The PDK used here is IHP SG13G2 with a modified .lib file: the timing, capacitance and power values were changed, while the .lef, .gds and wire RC files are unchanged. All results below are for the modified .lib, and differ from what the original PDK gives.

## config.mk

```make
export PLATFORM = ihp-sg13g2
export DESIGN_NAME = dip_scan_controller
export DESIGN_NICKNAME = d
export VERILOG_FILES = /design/src/rtl/dip_scan_controller.sv
export SDC_FILE = /design/constraint.sdc
export NUM_CORES = 1
export LEC_CHECK = 0
export ABC_CLOCK_PERIOD_IN_PS = 2350
export BUFFER_PORTS_ARGS = -buffer_cell sg13g2_buf_4
export CAP_MARGIN = 15
export CORE_UTILIZATION = 30
export CTS_BUF_LIST = sg13g2_buf_8
export DETAILED_ROUTE_END_ITERATION = 12
export GPL_TIMING_DRIVEN = 0
export LIB_FILES = /design/modified/sg13g2_stdcell_typ_1p20V_25C.lib
export SYNTH_ARGS = -nofsm -noshare
export SYNTH_HDL_FRONTEND = slang
export SYNTH_SLANG_ARGS = --single-unit
```

## constraint.sdc

```tcl
create_clock -name i_CLK -period 2.35 [get_ports i_CLK]
set_input_delay 0.47 -clock i_CLK [delete_from_list [all_inputs] [get_ports i_CLK]]
set_output_delay 0.47 -clock i_CLK [all_outputs]
set_load 0.01 [all_outputs]
```

## src/rtl/dip_scan_controller.sv

```systemverilog
// Serial DIP/switch chain sequencer: latches the chain, clocks out FRAME_BITS bits, publishes 16+5 bit words.
// Latency: i_ScanReq in IDLE -> o_Valid 2+2*CLK_DIV*(FRAME_BITS+1) cycles later; frame period adds 1+GAP_CYCLES.
// No backpressure: o_Valid is a one-cycle strobe; i_ScanReq while o_Busy=1 is dropped. Macro: DIP_SCAN_DEBOUNCE_EN.
module dip_scan_controller #(
  parameter int CLK_DIV    = 4,
  parameter int FRAME_BITS = 24,
  parameter int GAP_CYCLES = 8
) (
  input  logic        i_CLK,
  input  logic        i_RESET,
  input  logic        i_Enable,
  input  logic        i_ScanReq,
  input  logic        i_Data,
  output logic        o_SCLK,
  output logic        o_Latch_n,
  output logic [15:0] o_DIP16,
  output logic [4:0]  o_Switch5,
  output logic        o_Valid,
  output logic        o_Changed,
  output logic        o_Busy
);

  localparam int CNT_W = 16;
  localparam logic [CNT_W-1:0] LATCH_LAST = CNT_W'(2 * CLK_DIV - 1);
  localparam logic [CNT_W-1:0] DIV_LAST   = CNT_W'(CLK_DIV - 1);
  localparam logic [CNT_W-1:0] GAP_LAST   = CNT_W'(GAP_CYCLES - 1);
  localparam logic [5:0]       BIT_LAST   = 6'(FRAME_BITS - 1);

  typedef enum logic [2:0] {
    S_IDLE,
    S_LATCH,
    S_SHIFT,
    S_UPDATE,
    S_GAP
  } state_t;

  state_t           state_q;
  logic [CNT_W-1:0] cnt_q;
  logic [5:0]       bit_q;
  // Raw frame packed as {DIP16, Switch5}: DIP bit j at [5+j], switch bit j at [j].
  logic [20:0]      raw_q;
  logic             sclk_q;
  logic             latch_n_q;
  logic [15:0]      dip_q;
  logic [4:0]       sw_q;
  logic             valid_q;
  logic             changed_q;
  logic             busy_q;

  logic [4:0]       raw_idx_d;
  logic             raw_we_d;
  logic             accept_d;

  // Map the arrival index of the current bit onto its slot in the raw frame.
  always_comb begin
    raw_idx_d = '0;
    raw_we_d  = 1'b0;
    if (bit_q < 6'd16) begin
      // First byte off the chain belongs in DIP[15:8], second in DIP[7:0].
      raw_idx_d = 5'd5 + {1'b0, bit_q[3:0] ^ 4'h8};
      raw_we_d  = 1'b1;
    end else if (bit_q < 6'd21) begin
      raw_idx_d = bit_q[4:0] - 5'd16;
      raw_we_d  = 1'b1;
    end
  end

`ifdef DIP_SCAN_DEBOUNCE_EN
  logic [20:0] cand_q;

  assign accept_d = (raw_q == cand_q);

  // Remember every raw frame so the next one can be compared against it.
  always_ff @(posedge i_CLK) begin
    if (i_RESET) begin
      cand_q <= '0;
    end else if (state_q == S_UPDATE) begin
      cand_q <= raw_q;
    end
  end
`else
  assign accept_d = 1'b1;
`endif

  // Frame sequencer; all chain-facing and published outputs are registered here.
  always_ff @(posedge i_CLK) begin
    if (i_RESET) begin
      state_q   <= S_IDLE;
      cnt_q     <= '0;
      bit_q     <= '0;
      raw_q     <= '0;
      sclk_q    <= 1'b0;
      latch_n_q <= 1'b1;
      dip_q     <= '0;
      sw_q      <= '0;
      valid_q   <= 1'b0;
      changed_q <= 1'b0;
      busy_q    <= 1'b0;
    end else begin
      valid_q   <= 1'b0;
      changed_q <= 1'b0;
      case (state_q)
        S_IDLE: begin
          if (i_Enable || i_ScanReq) begin
            state_q   <= S_LATCH;
            latch_n_q <= 1'b0;
            busy_q    <= 1'b1;
            cnt_q     <= '0;
          end
        end
        S_LATCH: begin
          if (cnt_q == LATCH_LAST) begin
            state_q   <= S_SHIFT;
            latch_n_q <= 1'b1;
            cnt_q     <= '0;
            bit_q     <= '0;
          end else begin
            cnt_q <= cnt_q + 1'b1;
          end
        end
        S_SHIFT: begin
          if (cnt_q == DIV_LAST) begin
            cnt_q <= '0;
            if (!sclk_q) begin
              // Last low-phase cycle: data is stable before the chain shifts.
              if (raw_we_d) begin
                raw_q[raw_idx_d] <= i_Data;
              end
              sclk_q <= 1'b1;
            end else begin
              sclk_q <= 1'b0;
              if (bit_q == BIT_LAST) begin
                state_q <= S_UPDATE;
              end else begin
                bit_q <= bit_q + 1'b1;
              end
            end
          end else begin
            cnt_q <= cnt_q + 1'b1;
          end
        end
        S_UPDATE: begin
          if (accept_d) begin
            dip_q     <= raw_q[20:5];
            sw_q      <= raw_q[4:0];
            valid_q   <= 1'b1;
            changed_q <= (raw_q != {dip_q, sw_q});
          end
          state_q <= S_GAP;
          cnt_q   <= '0;
        end
        S_GAP: begin
          if (cnt_q == GAP_LAST) begin
            cnt_q <= '0;
            if (i_Enable) begin
              state_q   <= S_LATCH;
              latch_n_q <= 1'b0;
            end else begin
              state_q <= S_IDLE;
              busy_q  <= 1'b0;
            end
          end else begin
            cnt_q <= cnt_q + 1'b1;
          end
        end
        default: begin
          state_q   <= S_IDLE;
          sclk_q    <= 1'b0;
          latch_n_q <= 1'b1;
          busy_q    <= 1'b0;
          cnt_q     <= '0;
        end
      endcase
    end
  end

  assign o_SCLK    = sclk_q;
  assign o_Latch_n = latch_n_q;
  assign o_DIP16   = dip_q;
  assign o_Switch5 = sw_q;
  assign o_Valid   = valid_q;
  assign o_Changed = changed_q;
  assign o_Busy    = busy_q;

endmodule
```

## ihp-sg13g2_excerpts/config.mk

```make
# From ihp-sg13g2/config.mk (excerpt)
# The design's config.mk overrides what is set with ?=.
export DONT_USE_CELLS += \
sg13g2_lgcp_1 \
sg13g2_sighold \
sg13g2_slgcp_1 \
sg13g2_dfrbp_2
export MIN_ROUTING_LAYER    ?= Metal2
export MAX_ROUTING_LAYER    ?= Metal5
```

## ihp-sg13g2_excerpts/tech.lef

```lef
# From ihp-sg13g2/lef/sg13g2_tech.lef (excerpt)
LAYER Metal1
  TYPE ROUTING ;
  DIRECTION HORIZONTAL ;
  PITCH 0.42 ;
  WIDTH 0.16 ;
END Metal1
LAYER Metal2
  TYPE ROUTING ;
  DIRECTION VERTICAL ;
  PITCH 0.48 ;
  WIDTH 0.20 ;
END Metal2
LAYER Metal3
  TYPE ROUTING ;
  DIRECTION HORIZONTAL ;
  PITCH 0.42 ;
  WIDTH 0.20 ;
END Metal3
LAYER Metal4
  TYPE ROUTING ;
  DIRECTION VERTICAL ;
  PITCH 0.48 ;
  WIDTH 0.20 ;
END Metal4
LAYER Metal5
  TYPE ROUTING ;
  DIRECTION HORIZONTAL ;
  PITCH 0.42 ;
  WIDTH 0.20 ;
END Metal5
# From ihp-sg13g2/lef/sg13g2_stdcell.lef (excerpt)
SITE CoreSite
  CLASS CORE ;
  SIZE 0.48 BY 3.78 ;
END CoreSite
```

## ihp-sg13g2_excerpts/setRC.tcl

```tcl
# From ihp-sg13g2/setRC.tcl (excerpt)
# kohm/um and pF/um, for estimates until the routed wires are extracted.
set_layer_rc -layer Metal2 -resistance 2.53519E-03 -capacitance 1.69121E-04
set_layer_rc -layer Metal3 -resistance 1.54329E-03 -capacitance 1.82832E-04
set_layer_rc -layer Metal4 -resistance 6.31424E-04 -capacitance 1.66454E-04
set_layer_rc -layer Metal5 -resistance 6.84051E-04 -capacitance 8.57431E-05
set_wire_rc -signal -resistance 2.07259E-03 -capacitance 1.73072E-04
set_wire_rc -clock -resistance 2.48603E-03 -capacitance 1.44812E-04
```

## ihp-sg13g2_excerpts/modified/cells.lib

```liberty
/* modified .lib (not the original values) */
/* Excerpt of the modified library that the flow read. Cells: for some kinds of gate, the type with
   the most instances after synthesis of run 1. It also covers part of the worst setup path after
   synthesis of run 1. Some of that path's arcs have their delay table, with only the index points
   near the path's slews and loads. Where several tables fit an arc's edges, the slowest sets its
   delay; tables that set no delay on this path are left out. The other tables are samples, cut to
   their first index points. Everything else is left out. */
/* /design/modified/sg13g2_stdcell_typ_1p20V_25C.lib (modified) */
library (sg13g2_stdcell_typ_1p20V_25C) {
  delay_model : table_lookup;
  capacitive_load_unit (1,pf);
  leakage_power_unit : "1pW";
  time_unit : "1ns";
  voltage_unit : "1V";
  input_threshold_pct_fall : 50;
  input_threshold_pct_rise : 50;
  nom_voltage : 1.2;
  output_threshold_pct_fall : 50;
  output_threshold_pct_rise : 50;
  slew_lower_threshold_pct_fall : 20;
  slew_lower_threshold_pct_rise : 20;
  slew_upper_threshold_pct_fall : 80;
  slew_upper_threshold_pct_rise : 80;
  power_lut_template (POWER_7x7ds1) {
    variable_1 : input_transition_time;
    variable_2 : total_output_net_capacitance;
  }
  lu_table_template (TIMING_DELAY_7x7ds1) {
    variable_1 : input_net_transition;
    variable_2 : total_output_net_capacitance;
  }
  power_lut_template (passive_POWER_7x1ds1) {
    variable_1 : input_transition_time;
  }
  cell (sg13g2_a21oi_1) {
    area : 9.072;
    cell_leakage_power : 38.9222;
    pin (Y) {
      direction : "output";
      function : "!((A1*A2)+B1)";
      max_capacitance : 0.3;
      timing () {
        related_pin : "A1";
        timing_sense : negative_unate;
        timing_type : combinational;
        cell_rise (TIMING_DELAY_7x7ds1) {
          index_1 ("0.0186, 0.0966");
          index_2 ("0.001, 0.0234, 0.039");
          values ( \
            "0.0290843, 0.110796, 0.166616", \
            "0.0450416, 0.13092, 0.187004" \
          );
        }
      }
      internal_power () {
        related_pin : "B1";
        rise_power (POWER_7x7ds1) {
          index_1 ("0.0186, 0.0966, 0.174");
          index_2 ("0.001, 0.0234");
          values ( \
            "0.00121263, 0.00145457", \
            "0.00118049, 0.00132001", \
            "0.00126376, 0.00127861" \
          );
        }
      }
    }
    pin (A1) {
      direction : "input";
      capacitance : 0.00271253;
    }
    pin (A2) {
      direction : "input";
      capacitance : 0.00274454;
    }
    pin (B1) {
      direction : "input";
      capacitance : 0.00259046;
    }
  }
  cell (sg13g2_and2_1) {
    area : 9.072;
    cell_leakage_power : 61.9245;
    pin (X) {
      direction : "output";
      function : "(A*B)";
      max_capacitance : 0.3;
      timing () {
        related_pin : "B";
        timing_sense : positive_unate;
        timing_type : combinational;
        cell_fall (TIMING_DELAY_7x7ds1) {
          index_1 ("0.0186, 0.0966, 0.174");
          index_2 ("0.001, 0.0234, 0.039");
          values ( \
            "0.0546859, 0.104989, 0.136186", \
            "0.0866557, 0.137965, 0.16929", \
            "0.107567, 0.160076, 0.191508" \
          );
        }
      }
    }
    pin (A) {
      direction : "input";
      capacitance : 0.0021866;
    }
    pin (B) {
      direction : "input";
      capacitance : 0.00218106;
    }
  }
  cell (sg13g2_buf_1) {
    area : 7.2576;
    cell_leakage_power : 67.2934;
    pin (X) {
      direction : "output";
      function : "A";
      max_capacitance : 0.3;
    }
    pin (A) {
      direction : "input";
      capacitance : 0.00196915;
    }
  }
  cell (sg13g2_buf_2) {
    area : 9.072;
    pin (X) {
      direction : "output";
      function : "A";
      max_capacitance : 0.6;
      timing () {
        related_pin : "A";
        timing_sense : positive_unate;
        timing_type : combinational;
        cell_fall (TIMING_DELAY_7x7ds1) {
          index_1 ("0.0186, 0.0966, 0.174");
          index_2 ("0.001, 0.0468, 0.078");
          values ( \
            "0.0518905, 0.104183, 0.13405", \
            "0.0827294, 0.136127, 0.166066", \
            "0.103005, 0.158021, 0.188091" \
          );
        }
      }
    }
    pin (A) {
      direction : "input";
      capacitance : 0.00227876;
    }
  }
  cell (sg13g2_dfrbpq_1) {
    area : 48.9888;
    cell_leakage_power : 260.363;
    pin (Q) {
      direction : "output";
      function : "IQ";
      max_capacitance : 0.3;
      timing () {
        related_pin : "CLK";
        timing_sense : non_unate;
        timing_type : rising_edge;
        cell_rise (TIMING_DELAY_7x7ds1) {
          index_1 ("0.0186, 0.0966, 0.174");
          index_2 ("0.001, 0.0234");
          values ( \
            "0.107855, 0.152874", \
            "0.133779, 0.179194", \
            "0.151491, 0.196822" \
          );
        }
      }
    }
    pin (CLK) {
      direction : "input";
      capacitance : 0.00307434;
      internal_power () {
        rise_power (passive_POWER_7x1ds1) {
          index_1 ("0.0186, 0.0966");
          values ( \
            "0.00883744, 0.0085284" \
          );
        }
      }
    }
    pin (D) {
      direction : "input";
      capacitance : 0.00157578;
    }
    pin (RESET_B) {
      direction : "input";
      capacitance : 0.00564619;
    }
    ff (IQ,IQN) {
      clear : "RESET_B'";
      clocked_on : "CLK";
      next_state : "D";
    }
  }
  cell (sg13g2_inv_1) {
    area : 5.4432;
    cell_leakage_power : 25.8313;
    pin (Y) {
      direction : "output";
      function : "!(A)";
      max_capacitance : 0.3;
      timing () {
        related_pin : "A";
        timing_sense : negative_unate;
        timing_type : combinational;
        cell_rise (TIMING_DELAY_7x7ds1) {
          index_1 ("0.0186, 0.0966");
          index_2 ("0.001, 0.0234");
          values ( \
            "0.0197421, 0.081501", \
            "0.0382401, 0.122284" \
          );
        }
      }
    }
    pin (A) {
      direction : "input";
      capacitance : 0.00309685;
    }
  }
  cell (sg13g2_mux2_1) {
    area : 18.144;
    cell_leakage_power : 100.999;
    pin (X) {
      direction : "output";
      function : "(!S*A0)+(S*A1)";
      max_capacitance : 0.3;
      timing () {
        related_pin : "A0";
        timing_sense : positive_unate;
        timing_type : combinational;
        cell_rise (TIMING_DELAY_7x7ds1) {
          index_1 ("0.0186, 0.0966");
          index_2 ("0.001, 0.0234, 0.039");
          values ( \
            "0.0847611, 0.160528, 0.208152", \
            "0.122863, 0.198986, 0.246714" \
          );
        }
      }
    }
    pin (A0) {
      direction : "input";
      capacitance : 0.00308641;
    }
    pin (A1) {
      direction : "input";
      capacitance : 0.00320192;
    }
    pin (S) {
      direction : "input";
      capacitance : 0.00560584;
    }
  }
  cell (sg13g2_nand2_1) {
    area : 7.2576;
    cell_leakage_power : 51.9972;
    pin (Y) {
      direction : "output";
      function : "!(A*B)";
      max_capacitance : 0.3;
      internal_power () {
        related_pin : "B";
        rise_power (POWER_7x7ds1) {
          index_1 ("0.0186, 0.0966, 0.174");
          index_2 ("0.001, 0.0234");
          values ( \
            "0.00149616, 0.00160932", \
            "0.00137915, 0.00150491", \
            "0.00146838, 0.00145761" \
          );
        }
      }
    }
    pin (A) {
      direction : "input";
      capacitance : 0.00277049;
    }
    pin (B) {
      direction : "input";
      capacitance : 0.002859;
    }
  }
  cell (sg13g2_nand4_1) {
    area : 10.8864;
    pin (Y) {
      direction : "output";
      function : "!(A*B*C*D)";
      max_capacitance : 0.3;
      timing () {
        related_pin : "D";
        timing_sense : negative_unate;
        timing_type : combinational;
        cell_fall (TIMING_DELAY_7x7ds1) {
          index_1 ("0.0966, 0.174");
          index_2 ("0.001, 0.0234");
          values ( \
            "0.0739799, 0.19719", \
            "0.08602, 0.213136" \
          );
        }
      }
    }
    pin (A) {
      direction : "input";
      capacitance : 0.00275619;
    }
    pin (B) {
      direction : "input";
      capacitance : 0.00288993;
    }
    pin (C) {
      direction : "input";
      capacitance : 0.00290791;
    }
    pin (D) {
      direction : "input";
      capacitance : 0.00287937;
    }
  }
  cell (sg13g2_nor2_1) {
    area : 7.2576;
    cell_leakage_power : 39.8033;
    pin (Y) {
      direction : "output";
      function : "!(A+B)";
      max_capacitance : 0.3;
    }
    pin (A) {
      direction : "input";
      capacitance : 0.00364882;
    }
    pin (B) {
      direction : "input";
      capacitance : 0.00350287;
    }
  }
  cell (sg13g2_nor3_1) {
    area : 9.072;
    pin (Y) {
      direction : "output";
      function : "!(A+B+C)";
      max_capacitance : 0.3;
      timing () {
        related_pin : "B";
        timing_sense : negative_unate;
        timing_type : combinational;
        cell_fall (TIMING_DELAY_7x7ds1) {
          index_1 ("0.0186, 0.0966");
          index_2 ("0.001, 0.0234");
          values ( \
            "0.0202465, 0.0568399", \
            "0.0410924, 0.0913271" \
          );
        }
      }
    }
    pin (A) {
      direction : "input";
      capacitance : 0.00361318;
    }
    pin (B) {
      direction : "input";
      capacitance : 0.00362671;
    }
    pin (C) {
      direction : "input";
      capacitance : 0.00347851;
    }
  }
  cell (sg13g2_o21ai_1) {
    area : 9.072;
    cell_leakage_power : 74.7176;
    pin (Y) {
      direction : "output";
      function : "!((A1+A2)*B1)";
      max_capacitance : 0.3;
      timing () {
        related_pin : "A1";
        timing_sense : negative_unate;
        timing_type : combinational;
        cell_rise (TIMING_DELAY_7x7ds1) {
          index_1 ("0.0186, 0.0966, 0.174");
          index_2 ("0.001, 0.0234, 0.039");
          values ( \
            "0.0648363, 0.216918, 0.321054", \
            "0.0924879, 0.248351, 0.352762", \
            "0.110467, 0.275252, 0.380045" \
          );
        }
      }
    }
    pin (A1) {
      direction : "input";
      capacitance : 0.00289953;
    }
    pin (A2) {
      direction : "input";
      capacitance : 0.00287292;
    }
    pin (B1) {
      direction : "input";
      capacitance : 0.00276028;
    }
  }
  cell (sg13g2_or2_1) {
    area : 9.072;
    cell_leakage_power : 66.6391;
    pin (X) {
      direction : "output";
      function : "(A+B)";
      max_capacitance : 0.3;
      timing () {
        related_pin : "A";
        timing_sense : positive_unate;
        timing_type : combinational;
        cell_rise (TIMING_DELAY_7x7ds1) {
          index_1 ("0.0186, 0.0966, 0.174");
          index_2 ("0.001, 0.0234, 0.039");
          values ( \
            "0.0349474, 0.0758514, 0.10278", \
            "0.0579888, 0.0992174, 0.126179", \
            "0.0728481, 0.114616, 0.141552" \
          );
        }
      }
    }
    pin (A) {
      direction : "input";
      capacitance : 0.0029625;
    }
    pin (B) {
      direction : "input";
      capacitance : 0.00275654;
    }
  }
  cell (sg13g2_tiehi) {
    area : 7.2576;
    cell_leakage_power : 35.4203;
    pin (L_HI) {
      direction : "output";
      function : "1";
    }
  }
  cell (sg13g2_xor2_1) {
    area : 14.5152;
    cell_leakage_power : 75.775;
    pin (X) {
      direction : "output";
      function : "(A^B)";
      max_capacitance : 0.3;
      timing () {
        related_pin : "B";
        timing_sense : positive_unate;
        timing_type : combinational;
        when : "!A";
        cell_fall (TIMING_DELAY_7x7ds1) {
          index_1 ("0.0186, 0.0966, 0.174");
          index_2 ("0.001, 0.0234, 0.039");
          values ( \
            "0.0696295, 0.122013, 0.152278", \
            "0.0964731, 0.150099, 0.180622", \
            "0.114752, 0.169728, 0.200617" \
          );
        }
      }
    }
    pin (A) {
      direction : "input";
      capacitance : 0.00557291;
    }
    pin (B) {
      direction : "input";
      capacitance : 0.00498154;
    }
  }
}
```

# results with the modified .lib
Use of the excerpt's cells after synthesis of run 1
Cells by type: dfrbpq_1 (number 72, area of all instances 3527.2 µm²); nand2_1 (number 58, area of all instances 420.9 µm²); a21oi_1 (number 53, area of all instances 480.8 µm²); nor2_1 (number 33, area of all instances 239.5 µm²); o21ai_1 (number 27, area of all instances 244.9 µm²); xor2_1 (number 24, area of all instances 348.4 µm²); buf_1 (number 21, area of all instances 152.4 µm²); nor3_1 (number 18, area of all instances 163.3 µm²); inv_1 (number 18, area of all instances 98.0 µm²); nand4_1 (number 12, area of all instances 130.6 µm²); and2_1 (number 11, area of all instances 99.8 µm²); buf_2 (number 9, area of all instances 81.6 µm²); mux2_1 (number 8, area of all instances 145.2 µm²); or2_1 (number 5, area of all instances 45.4 µm²); tiehi (number 1, area of all instances 7.3 µm²); other types (22) (number 105, area of all instances 1280.9 µm²); total (number 475, area of all instances 7466.1 µm²).

Worst setup path after synthesis of run 1, arc by arc
No wires, ideal clock.

Path type: input-to-reg. Arrival at the input port: 0.4700 ns.

Arc by arc: nor3_1 (pins B -> Y, edges rise -> fall, input slew 0.0000 ns, fanout 3, load capacitance 0.0075 pF, arc delay 0.0250 ns, output arrival 0.4950 ns); and2_1 (pins B -> X, edges fall -> fall, input slew 0.0342 ns, fanout 1, load capacitance 0.0022 pF, arc delay 0.0639 ns, output arrival 0.5589 ns); buf_2 (pins A -> X, edges fall -> fall, input slew 0.0172 ns, fanout 8, load capacitance 0.0295 pF, arc delay 0.0839 ns, output arrival 0.6428 ns); nor2_1 (pins A -> Y, edges fall -> rise, input slew 0.0484 ns, fanout 6, load capacitance 0.0205 pF, arc delay 0.1238 ns, output arrival 0.7666 ns); nand4_1 (pins D -> Y, edges rise -> fall, input slew 0.1374 ns, fanout 1, load capacitance 0.0049 pF, arc delay 0.1022 ns, output arrival 0.8687 ns); xor2_1 (pins B -> X, edges fall -> fall, input slew 0.0660 ns, fanout 1, load capacitance 0.0034 pF, arc delay 0.0917 ns, output arrival 0.9604 ns); nor2_1 (pins B -> Y, edges fall -> rise, input slew 0.0424 ns, fanout 1, load capacitance 0.0016 pF, arc delay 0.0339 ns, output arrival 0.9944 ns).

Data arrival time: 0.9944 ns. Required time: 2.2679 ns. Slack: 1.2735 ns.

# results with the modified .lib
==> qor.csv, run 1 <==
stage,metric,value,unit
run_status,run status,"complete, but fails checks",
run_status,violated checks,fanout limit,
sta,Least-Margin Pin Slew,0.298,ns
global_routing,first-pass GRT wire length,23.4,mm
cells_and_area,Layout Cells excl Fill,618,
logic_synthesis,Synth area leader,dfrbpq_1,
clock_network,TritonCTS Sinks,72,
min_path,HP Class,reg -> reg,
placed_design,GPL Wtd Cong,0.465,
setup_path,startpoint types,flop,
placed_design,placed cell count,593,
cells_and_area,n_diodes,0,
drt,Vias/cell,5.81,
sta,"Slew Viols, Final",0,
sta,Fin. Hold Viols,0,
drt,vias,3589,
global_routing,total gr overflow,0,
pwr,Total Power,2.08,mW
clock_network,worst skew pair latency,0.18,ns
pwr,static leakage,601,nW
floorplan,row count,41,
clock_network,Bufs on Longest Clock Path,2,
logic_synthesis,"count leader, synth",dfrbpq_1,
logic_synthesis,share of the synthesized area in the top cell type,47.2,%
setup_path,peak fanout along the critical path,8,
setup_path,CP Cell Sequence,buf_8 > nand2b_2 > buf_4 > buf_1 > nor3_1 > nand4_1 > buf_4 > buf_1 > nor3_1 > mux2_1,
sta,Fmax achieved,0.726,GHz
logic_synthesis,Synth Area per Inst,15.7,sq um
logic_synthesis,synth unique cells,37,
drt,antenna-violating nets left,0,
clock_network,Post-CTS Setup Repair Bufs,0,
global_routing,largest net degree at the start of global routing,17,
clock_network,htree depth,4,
setup_path,"slowest stage delay, CP",0.20,ns
setup_path,Worst EP arrival,1.47,ns
clock_network,"Hold-fix buffers, CTS",0,
setup_path,Top delay family on crit path,buffers and inverters,
setup_path,CP max-delay cell,mux2_1,
clock_network,CTS Buf Count,17,
logic_synthesis,dominant cells by area after synthesis,"dfrbpq_1 (47%), a21oi_1 (6.4%), nand2_1 (5.6%), xor2_1 (4.7%), o21ai_1 (3.3%)",
logic_synthesis,Post-Syn Instances,475,
setup_path,CP required,2.45,ns
sta,Post-Route Skew,0.00325,ns
placed_design,number of I/O port buffers,28,
logic_synthesis,Synth Register Bits,72,
pwr,Cell Pwr Density,232,mW/mm^2
logic_synthesis,Post-Synthesis Cell Area,0.00747,sq mm
drt,drt wl/cell,23.3,um
flow_run,Max-cap violations,0,
floorplan,Chip Width,193,um
logic_synthesis,sequential cell area fraction in the yosys report,47.2,%
floorplan,Die Area,0.0372,sq mm
sta,post-route minimum period,1.38,ns
sta,max-fanout violation count,1,
global_routing,initial antenna violation count,0,
drt,DRC Markers,0,
sta,final setup violating endpoints,0,
sta,Setup TNS,0,ns
drt,DRT iter0 DRCs,218,
clock_network,"Reg clk slew, reported paths",0.03,ns
sta,RSZ-0062 raised after global routing,no,
sta,period utilization,58.6,%
floorplan,n_taps,0,
setup_path,CP bufs+invs,5,
setup_path,Setup Crit Path Kind,reg -> reg,
pwr,VDD IR max,4.68,mV
clock_network,root buffer cell,buf_8,
floorplan,io pins,31,
cells_and_area,Post-layout nets,617,
global_routing,gr usage total,5.58,%
sta,Slew HR,88.1,%
setup_path,worst reg-to-reg setup slack,0.97,ns
global_routing,vias in the first global route,3655,
logic_synthesis,Synth warnings,1,
cells_and_area,fraction of layout cells with a size suffix above 1,11.8,%
drt,WL final,14.4,mm
floorplan,Die H,193,um
clock_network,post-CTS sizing,0,
setup_path,Worst Setup End Kind,flop,
cells_and_area,synthesis-to-finish area growth,20.1,%
placed_design,HPWL Detailed,11.3,mm
clock_network,CTS tree,done,
drt,DRT Pass-1 Iters,4,
floorplan,core area,0.0244,sq mm
floorplan,Starting Density,30.6,%
logic_synthesis,ys flop type,dfrbpq_1,
logic_synthesis,Synth top cells by count,"dfrbpq_1 (72), nand2_1 (58), a21oi_1 (53)",
==> cell type report <==
cell class	instances	area [sq um]
Tie cell	72	523
Clock inverter	8	43.5
Fill cell	1582	15400
Inverter	18	98.0
Buffer	37	385
Sequential cell	72	3530
Timing Repair Buffer	47	544
Clock buffer	17	401
Multi-Input combinational cell	347	3450
==> tightest hold or removal path: stages, from the launching register on <==
cell	delay (ns)
dfrbpq_1	0.13
nand2_1	0.02
a21oi_1	0.03
==> layer usage <==
layer	vias up	share of wire (%)	routed length, um	GRT usage [%]
Metal1	1885	-	-	-
Metal2	1595	53	7620	13.9
Metal3	109	45	6420	8.88
Metal4	0	2.7	383	0.0120
Metal5	-	0	0	0
==> layout by cell type, fill, tap and decap left out, types with 3 or more instances in the layout <==
cell / n
nand2_1: 58
a21oi_1: 53
nand3_1: 22
buf_2: 9
buf_1: 40
mux2_1: 8
buf_8: 19
nand2b_1: 7
tiehi: 72
a22oi_1: 3
or2_1: 5
a21o_1: 7
nor4_1: 13
nor3_1: 18
xnor2_1: 11
dfrbpq_1: 72
xor2_1: 24
buf_4: 32
nor4_2: 3
and2_1: 11
a221oi_1: 4
nand4_1: 12
nor2b_1: 12
nand3b_1: 3
o21ai_1: 27
nor2_1: 33
inv_1: 26
==> registers in the layout (all words and copies together) (netlist names) <==
signal,cells
o_Switch5,5
cnt_q,16
o_Latch_n,1
o_SCLK,1
bit_q,6
o_Changed,1
o_DIP16,16
o_Valid,1
state_q,3
raw_q,21
o_Busy,1
==> power breakdown <==
group          switching (mW)  total [mW]  internal (mW)
Sequential            0.00348        1.34           1.33
Combinational          0.0519      0.0640         0.0120
Clock                   0.348       0.683          0.334
==> metrics by stage <==
step                cell area (sq um)  hold WS [ns]  utilization, %  setup WS (ns)
finish                           8970         0.205            36.8          0.973
global route                     8970         0.214            36.8          0.845
CTS                              8970         0.204            36.8          0.954
detailed placement               8530         0.202            34.9          0.829
global placement                 8390         0.198            34.4           1.10
floorplan                        7980         0.189               -           1.27
==> final timing paths <==
| path | end | from | cells after the start |
|---|---|---|---|
| hold reg to reg | o_Switch5[1] | raw_q[1] | 2 |
| setup reg to reg | raw_q[10] | state_q[1] | 10 |
| setup / recovery | raw_q[10] | state_q[1] | 10 |
| hold / removal | o_Switch5[1] | raw_q[1] | 2 |
==> cells by family after synthesis <==
group / Yosys count / synth area share, %
flops: 72 / 47.2
mux: 8 / 1.94
simple gates: 210 / 25.3
other cells: 1 / 0.0972
buf+inv: 55 / 6.46
compound gates: 94 / 12.1
xor+xnor: 35 / 6.80
Note: power is estimated with default switching activity, not from simulation.
==> run 2: changes to the inputs <==
--- a/config.mk
+++ b/config.mk
@@ -5,7 +5,7 @@
 export SDC_FILE = /design/constraint.sdc
 export NUM_CORES = 1
 export LEC_CHECK = 0
-export ABC_CLOCK_PERIOD_IN_PS = 2350
+export ABC_CLOCK_PERIOD_IN_PS = 1100
 export BUFFER_PORTS_ARGS = -buffer_cell sg13g2_buf_4
 export CAP_MARGIN = 15
 export CORE_UTILIZATION = 30
==> constraint.sdc (replaced) <==
create_clock -name i_CLK -period 1.1 [get_ports i_CLK]
set_input_delay 0.22 -clock i_CLK [delete_from_list [all_inputs] [get_ports i_CLK]]
set_output_delay 0.22 -clock i_CLK [all_outputs]
set_load 0.01 [all_outputs]
# results with the modified .lib
==> run 2 against run 1 <==
  * The run still ends with fanout limit unresolved
  * Die area unchanged
  * Total power up 110%
  * Fmax up 31%
  * Final cell count up 4.5%
  * Sequential share of layout area down 1.2 points
  * Combinational power up 120%
  * Clock power up 110%
  * Clock skew about the same
  * Non-clock buffer count up 28
  * Critical path depth down 2
  * Critical path type unchanged
==> qor.csv, run 2 (synthesis results as in run 1) <==
stage,metric,value,unit,change
global_routing,largest net degree at the start of global routing,17,,unchanged
sta,period utilization,95.5,%,+37 points
drt,vias,3730,,+3.9%
pwr,VDD IR max,9.21,mV,+97%
pwr,Total Power,4.46,mW,+110%
setup_path,startpoint types,flop,,
global_routing,vias in the first global route,3692,,+1.0%
placed_design,placed cell count,593,,unchanged
sta,Fmax achieved,0.952,GHz,+31%
sta,hold_ws,0.204,ns,-0.000579 ns
placed_design,DP Area,0.00853,sq mm,unchanged
cells_and_area,number of flip-flops in the largest register,21,,unchanged
flow_run,Max-cap violations,0,,unchanged
cells_and_area,final core utilization,38.1,%,+1.4 points
global_routing,initial antenna violation count,0,,unchanged
floorplan,n_taps,0,,unchanged
cells_and_area,filler cell count,1567,,-0.95%
setup_path,peak fanout along the critical path,5,,-3
cells_and_area,fraction of layout cells with a size suffix above 1,16.1,%,+4.3 points
drt,DRT iter0 DRCs,286,,+31%
clock_network,worst skew pair latency,0.18,ns,about the same
sta,RSZ-0062 raised after global routing,yes,,
global_routing,total gr overflow,0,,unchanged
floorplan,Chip Width,193,um,unchanged
drt,antenna-violating nets left,0,,unchanged
sta,Setup WS post-layout,0.0494,ns,-0.924 ns
drt,WL final,14.9,mm,+3.5%
drt,Vias/cell,5.77,,-0.58%
cells_and_area,largest register by flop count,raw_q,,
min_path,HP Class,reg -> reg,,
global_routing,gr usage total,5.68,%,+0.098 points
floorplan,Die H,193,um,unchanged
sta,Least-Margin Pin Slew,0.239,ns,-0.0591 ns
clock_network,"Hold-fix buffers, CTS",0,,unchanged
clock_network,root buffer cell,buf_8,,
sta,max-fanout violation count,1,,unchanged
setup_path,Setup Crit Path Kind,reg -> reg,,
clock_network,Bufs on Longest Clock Path,2,,unchanged
floorplan,Die Area,0.0372,sq mm,unchanged
run_status,run status,"complete, but fails checks",,
cells_and_area,Final Instance Area,0.00930,sq mm,+3.7%
setup_path,Worst Setup End Kind,flop,,
clock_network,TritonCTS Sinks,72,,unchanged
sta,Setup TNS,0,ns,unchanged
global_routing,first-pass GRT wire length,23.8,mm,+1.8%
clock_network,CTS Buf Count,17,,unchanged
placed_design,GPL Wtd Cong,0.465,,unchanged
floorplan,Starting Density,30.6,%,unchanged
clock_network,htree depth,4,,unchanged
placed_design,HPWL Detailed,11.3,mm,unchanged
placed_design,number of I/O port buffers,28,,unchanged
drt,DRC Markers,0,,unchanged
cells_and_area,Post-layout nets,645,,+4.5%
sta,Post-Route Skew,0.00312,ns,-0.000130 ns
drt,DRT Pass-1 Iters,4,,unchanged
run_status,violated checks,fanout limit,,
clock_network,"Reg clk slew, reported paths",0.02,ns,about the same
sta,Slew HR,90.5,%,+2.4 points
sta,post-route minimum period,1.05,ns,-0.326 ns
drt,drt wl/cell,23.1,um,-1.0%
cells_and_area,synthesis-to-finish area growth,24.6,%,
pwr,static leakage,590,nW,-1.8%
cells_and_area,"commonest non-fill, non-tap cells in the layout","tiehi (72), dfrbpq_1 (63), buf_1 (59)",,
setup_path,CP required,1.20,ns,-1.25 ns
sta,final setup violating endpoints,0,,unchanged
placed_design,post-place setup slack,-0.295,ns,-1.12 ns
setup_path,Worst EP arrival,1.15,ns,-0.32 ns
cells_and_area,"most common cell after layout, fill and taps aside",tiehi,,
floorplan,io pins,31,,unchanged
sta,Fin. Hold Viols,0,,unchanged
clock_network,CTS tree,done,,
floorplan,core area,0.0244,sq mm,unchanged
floorplan,row count,41,,unchanged
sta,"Slew Viols, Final",0,,unchanged
cells_and_area,Layout Cells excl Fill,646,,+4.5%
pwr,Cell Pwr Density,479,mW/mm^2,+110%
cells_and_area,n_diodes,0,,unchanged
## run 2: cell count changes in the layout (fill, tap and decap cells not counted), moves of 4 or more
cell	change
buf_2	+8
nor3_1	-4
buf_1	+19
dfrbpq_2	+9
dfrbpq_1	-9
nor3_2	+4
## run 2: critical path, cell delays in order (launching register included)
cell and delay, ns:
dfrbpq_2 0.14, or4_1 0.14, nor4_2 0.11, buf_1 0.09
and2_1 0.09, buf_8 0.06, nand4_1 0.10, mux2_1 0.17
and2_1 0.07
## run 2: metal layers
metal / track usage [%] / vias to the layer above / routed length [um]
Metal1: - / 1942 / -
Metal2: 14.3 / 1663 / 7810
Metal3: 8.88 / 123 / 6510
Metal4: 0.0839 / 2 / 603
Metal5: 0 / - / 5
## run 2: worst paths after layout
kind | cells after the start | from | slack (ns) | end
setup / recovery | 8 | cnt_q[2] | 0.05 | raw_q[20]
setup reg to reg | 8 | cnt_q[2] | 0.05 | raw_q[20]
hold reg to reg | 1 | o_Latch_n | 0.20 | o_Latch_n
hold / removal | 1 | o_Latch_n | 0.20 | o_Latch_n
## run 2: area by class of cell
cell class / count / area [sq um] / area share [%]
multi-input cells: 347 / 3530 / 37.9
flip-flops and latches: 72 / 3540 / 38.1
inverters: 18 / 99.8 / 1.07
plain buffers: 33 / 316 / 3.39
tie cells: 72 / 523 / 5.62
clock inverters: 8 / 43.5 / 0.468
repair buffers: 79 / 847 / 9.11
clock buffers: 17 / 401 / 4.31
## run 2: report_power, final
| part | switching (mW) | internal [mW] | total [mW] |
|---|---|---|---|
| Clock | 0.742 | 0.714 | 1.46 |
| Sequential | 0.00824 | 2.85 | 2.86 |
| Combinational | 0.113 | 0.0280 | 0.141 |
## run 2: repair_timing
action	CTS	global route
pin swaps	7	26
setup buffers	8	24
gates resized for setup	17	25
endpoints found under the setup margin	27	52
hold endpoints to repair	0	0
==> run 3: changes to the inputs <==
--- a/config.mk
+++ b/config.mk
@@ -5,14 +5,14 @@
 export SDC_FILE = /design/constraint.sdc
 export NUM_CORES = 1
 export LEC_CHECK = 0
-export ABC_CLOCK_PERIOD_IN_PS = 1100
+export ABC_CLOCK_PERIOD_IN_PS = 1300
 export BUFFER_PORTS_ARGS = -buffer_cell sg13g2_buf_4
 export CAP_MARGIN = 15
 export CORE_UTILIZATION = 30
 export CTS_BUF_LIST = sg13g2_buf_8
 export DETAILED_ROUTE_END_ITERATION = 12
-export GPL_TIMING_DRIVEN = 0
 export LIB_FILES = /design/modified/sg13g2_stdcell_typ_1p20V_25C.lib
+export SETUP_SLACK_MARGIN = 0.5
 export SYNTH_ARGS = -nofsm -noshare
 export SYNTH_HDL_FRONTEND = slang
 export SYNTH_SLANG_ARGS = --single-unit
==> constraint.sdc (replaced) <==
create_clock -name i_CLK -period 1.3 [get_ports i_CLK]
set_input_delay 0.26 -clock i_CLK [delete_from_list [all_inputs] [get_ports i_CLK]]
set_output_delay 0.26 -clock i_CLK [all_outputs]
set_load 0.01 [all_outputs]
# results with the modified .lib
==> run 3 against run 2 <==
  * The run still ends with fanout limit unresolved
  * Via count rose by 2.9%
  * Critical path depth fell by 1
  * Flip-flop and latch count did not move
  * First-iteration DRC count rose by 1.0%
  * Clock-buffer cell count did not move
  * Largest power group unchanged
  * Highest routed layer unchanged
==> qor.csv, run 3 (synthesis results as in run 1) <==
stage,metric,value,unit,change
run_status,run status,"complete, but fails checks",,
run_status,violated checks,fanout limit,,
floorplan,n_taps,0,,unchanged
pwr,Total Power,3.83,mW,-14%
cells_and_area,number of flip-flops in the largest register,21,,unchanged
clock_network,"Hold-fix buffers, CTS",0,,unchanged
setup_path,Register-to-Register Path Depth,7,,-1
floorplan,core area,0.0244,sq mm,unchanged
drt,drt wl/cell,23.3,um,+0.63%
setup_path,CP required,1.40,ns,+0.20 ns
cells_and_area,largest register by flop count,raw_q,,
placed_design,HPWL Detailed,10.8,mm,-4.9%
clock_network,TritonCTS Sinks,72,,unchanged
setup_path,Worst Setup End Kind,flop,,
flow_run,Max-cap violations,0,,unchanged
drt,DRT Pass-1 Iters,4,,unchanged
sta,period utilization,74.2,%,-21 points
floorplan,Starting Density,30.6,%,unchanged
drt,DRT iter0 DRCs,289,,+1.0%
sta,"Slew Viols, Final",0,,unchanged
setup_path,worst r2r dst,raw_q[2],,
clock_network,Bufs on Longest Clock Path,2,,unchanged
sta,final setup violating endpoints,0,,unchanged
sta,Post-Route Skew,0.00394,ns,+0.000824 ns
drt,WL final,15.4,mm,+3.4%
clock_network,htree depth,4,,unchanged
global_routing,first-pass GRT wire length,24.3,mm,+2.1%
global_routing,initial antenna violation count,0,,unchanged
sta,post-route minimum period,0.965,ns,-0.0860 ns
global_routing,total gr overflow,0,,unchanged
global_routing,gr usage total,5.71,%,+0.026 points
floorplan,io pins,31,,unchanged
setup_path,reg-to-reg startpoint,cnt_q[7],,
cells_and_area,final core utilization,39.8,%,+1.7 points
drt,DRC Markers,0,,unchanged
clock_network,root buffer cell,buf_8,,
drt,routed wl Metal3,6.25,mm,-4.0%
setup_path,peak fanout along the critical path,8,,+3
cells_and_area,"most common cell after layout, fill and taps aside",tiehi,,
clock_network,CTS tree,done,,
sta,Fmax achieved,1.04,GHz,+8.9%
clock_network,CTS Buf Count,17,,unchanged
sta,Fin. Hold Viols,0,,unchanged
drt,detailed-routed wire length on Metal4,696,um,+15%
global_routing,vias in the first global route,3776,,+2.3%
setup_path,worst reg-to-reg setup slack,0.34,ns,+0.29 ns
pwr,Cell Pwr Density,395,mW/mm^2,-18%
global_routing,largest net degree at the start of global routing,17,,unchanged
sta,Slew HR,90.4,%,about the same
drt,uppermost layer routed,Metal5,,
drt,Vias/cell,5.78,,+0.13%
clock_network,worst skew pair latency,0.18,ns,about the same
sta,RSZ-0062 raised after global routing,yes,,
sta,Setup TNS,0,ns,unchanged
cells_and_area,n_diodes,0,,unchanged
floorplan,Die H,193,um,unchanged
setup_path,Worst EP arrival,1.06,ns,-0.09 ns
setup_path,CP startpoint,cnt_q[7],,
pwr,VDD IR max,10.4,mV,+13%
cells_and_area,"commonest non-fill, non-tap cells in the layout","tiehi (72), buf_1 (60), dfrbpq_1 (58)",,
placed_design,GPL Wtd Cong,0.471,,+1.3%
sta,Setup WS post-layout,0.335,ns,+0.286 ns
drt,WL Metal2,8.49,mm,+8.7%
min_path,HP Class,in -> reg,,
floorplan,Chip Width,193,um,unchanged
setup_path,Worst setup endpoint,raw_q[2],,
drt,vias,3839,,+2.9%
placed_design,number of I/O port buffers,30,,+7.1%
placed_design,post-place setup slack,0.222,ns,+0.517 ns
floorplan,row count,41,,unchanged
cells_and_area,filler cell count,1524,,-2.7%
sta,Least-Margin Pin Slew,0.240,ns,+0.00103 ns
cells_and_area,Post-layout nets,656,,+1.7%
sta,max-fanout violation count,1,,unchanged
setup_path,Setup Crit Path Kind,reg -> reg,,
pwr,static leakage,583,nW,-1.2%
clock_network,"Reg clk slew, reported paths",0.02,ns,about the same
cells_and_area,synthesis-to-finish area growth,30.0,%,
cells_and_area,fraction of layout cells with a size suffix above 1,22.9,%,+6.8 points
floorplan,Die Area,0.0372,sq mm,unchanged
setup_path,startpoint types,flop,,
drt,antenna-violating nets left,0,,unchanged
[run 3: changes by cell type in the layout (fill, tap and decap cells not counted), sizes merged]
cell / change
inv: +7
buf: +11
[run 3: final cells by class]
type	instances	area, sq um	share of cell area (%)
Multi-Input combinational cell	347	3670	37.8
Sequential cell	72	3550	36.6
Timing Repair Buffer	123	1370	14.1
Tie cell	72	523	5.38
Clock buffer	17	401	4.13
Inverter	18	109	1.12
Clock inverter	15	81.6	0.841
[run 3: worst min path at each step]
stage                     from          to  slack [ns]  cells after the start
finish                 i_RESET   raw_q[12]        0.20                      2
global placement    state_q[2]  state_q[1]        0.20                      1
global route           i_RESET   raw_q[12]        0.19                      2
detailed placement  state_q[2]  state_q[1]        0.20                      1
CTS                    i_RESET   raw_q[12]        0.19                      2
floorplan             raw_q[8]  o_DIP16[3]        0.19                      2
[run 3: through the flow]
step           hold WS, ns  cell area, sq um  cells
3_5_place_dp         0.202              8290    568
2_1_floorplan        0.189              8060    546
4_1_cts              0.193              9380    644
6_report             0.204              9710    664
3_3_place_gp         0.196              8290    568
5_1_grt              0.195              9710    664
[run 3: critical path, cell delays in order (launching register included)]
cell	delay (ns)
dfrbpq_2	0.13
nor4_2	0.11
and2_2	0.13
nand4_1	0.07
buf_2	0.10
buf_8	0.08
nor3_2	0.06
mux2_1	0.19
[run 3: power breakdown]
part | switching, mW | internal (mW)
Combinational | 0.0983 | 0.0344
Clock | 0.661 | 0.616
Sequential | 0.00927 | 2.41
[run 3: timing repair]
item | CTS | global route
pin swaps | 43 | 35
setup buffers | 44 | 20
setup endpoints to repair | 69 | 66
resized for setup | 58 | 38
[run 3: per-layer routing]
layer	global-route usage, %	vias up
Metal1	-	1979
Metal2	14.9	1727
Metal3	8.41	131
Metal4	0.180	2
Metal5	0	-
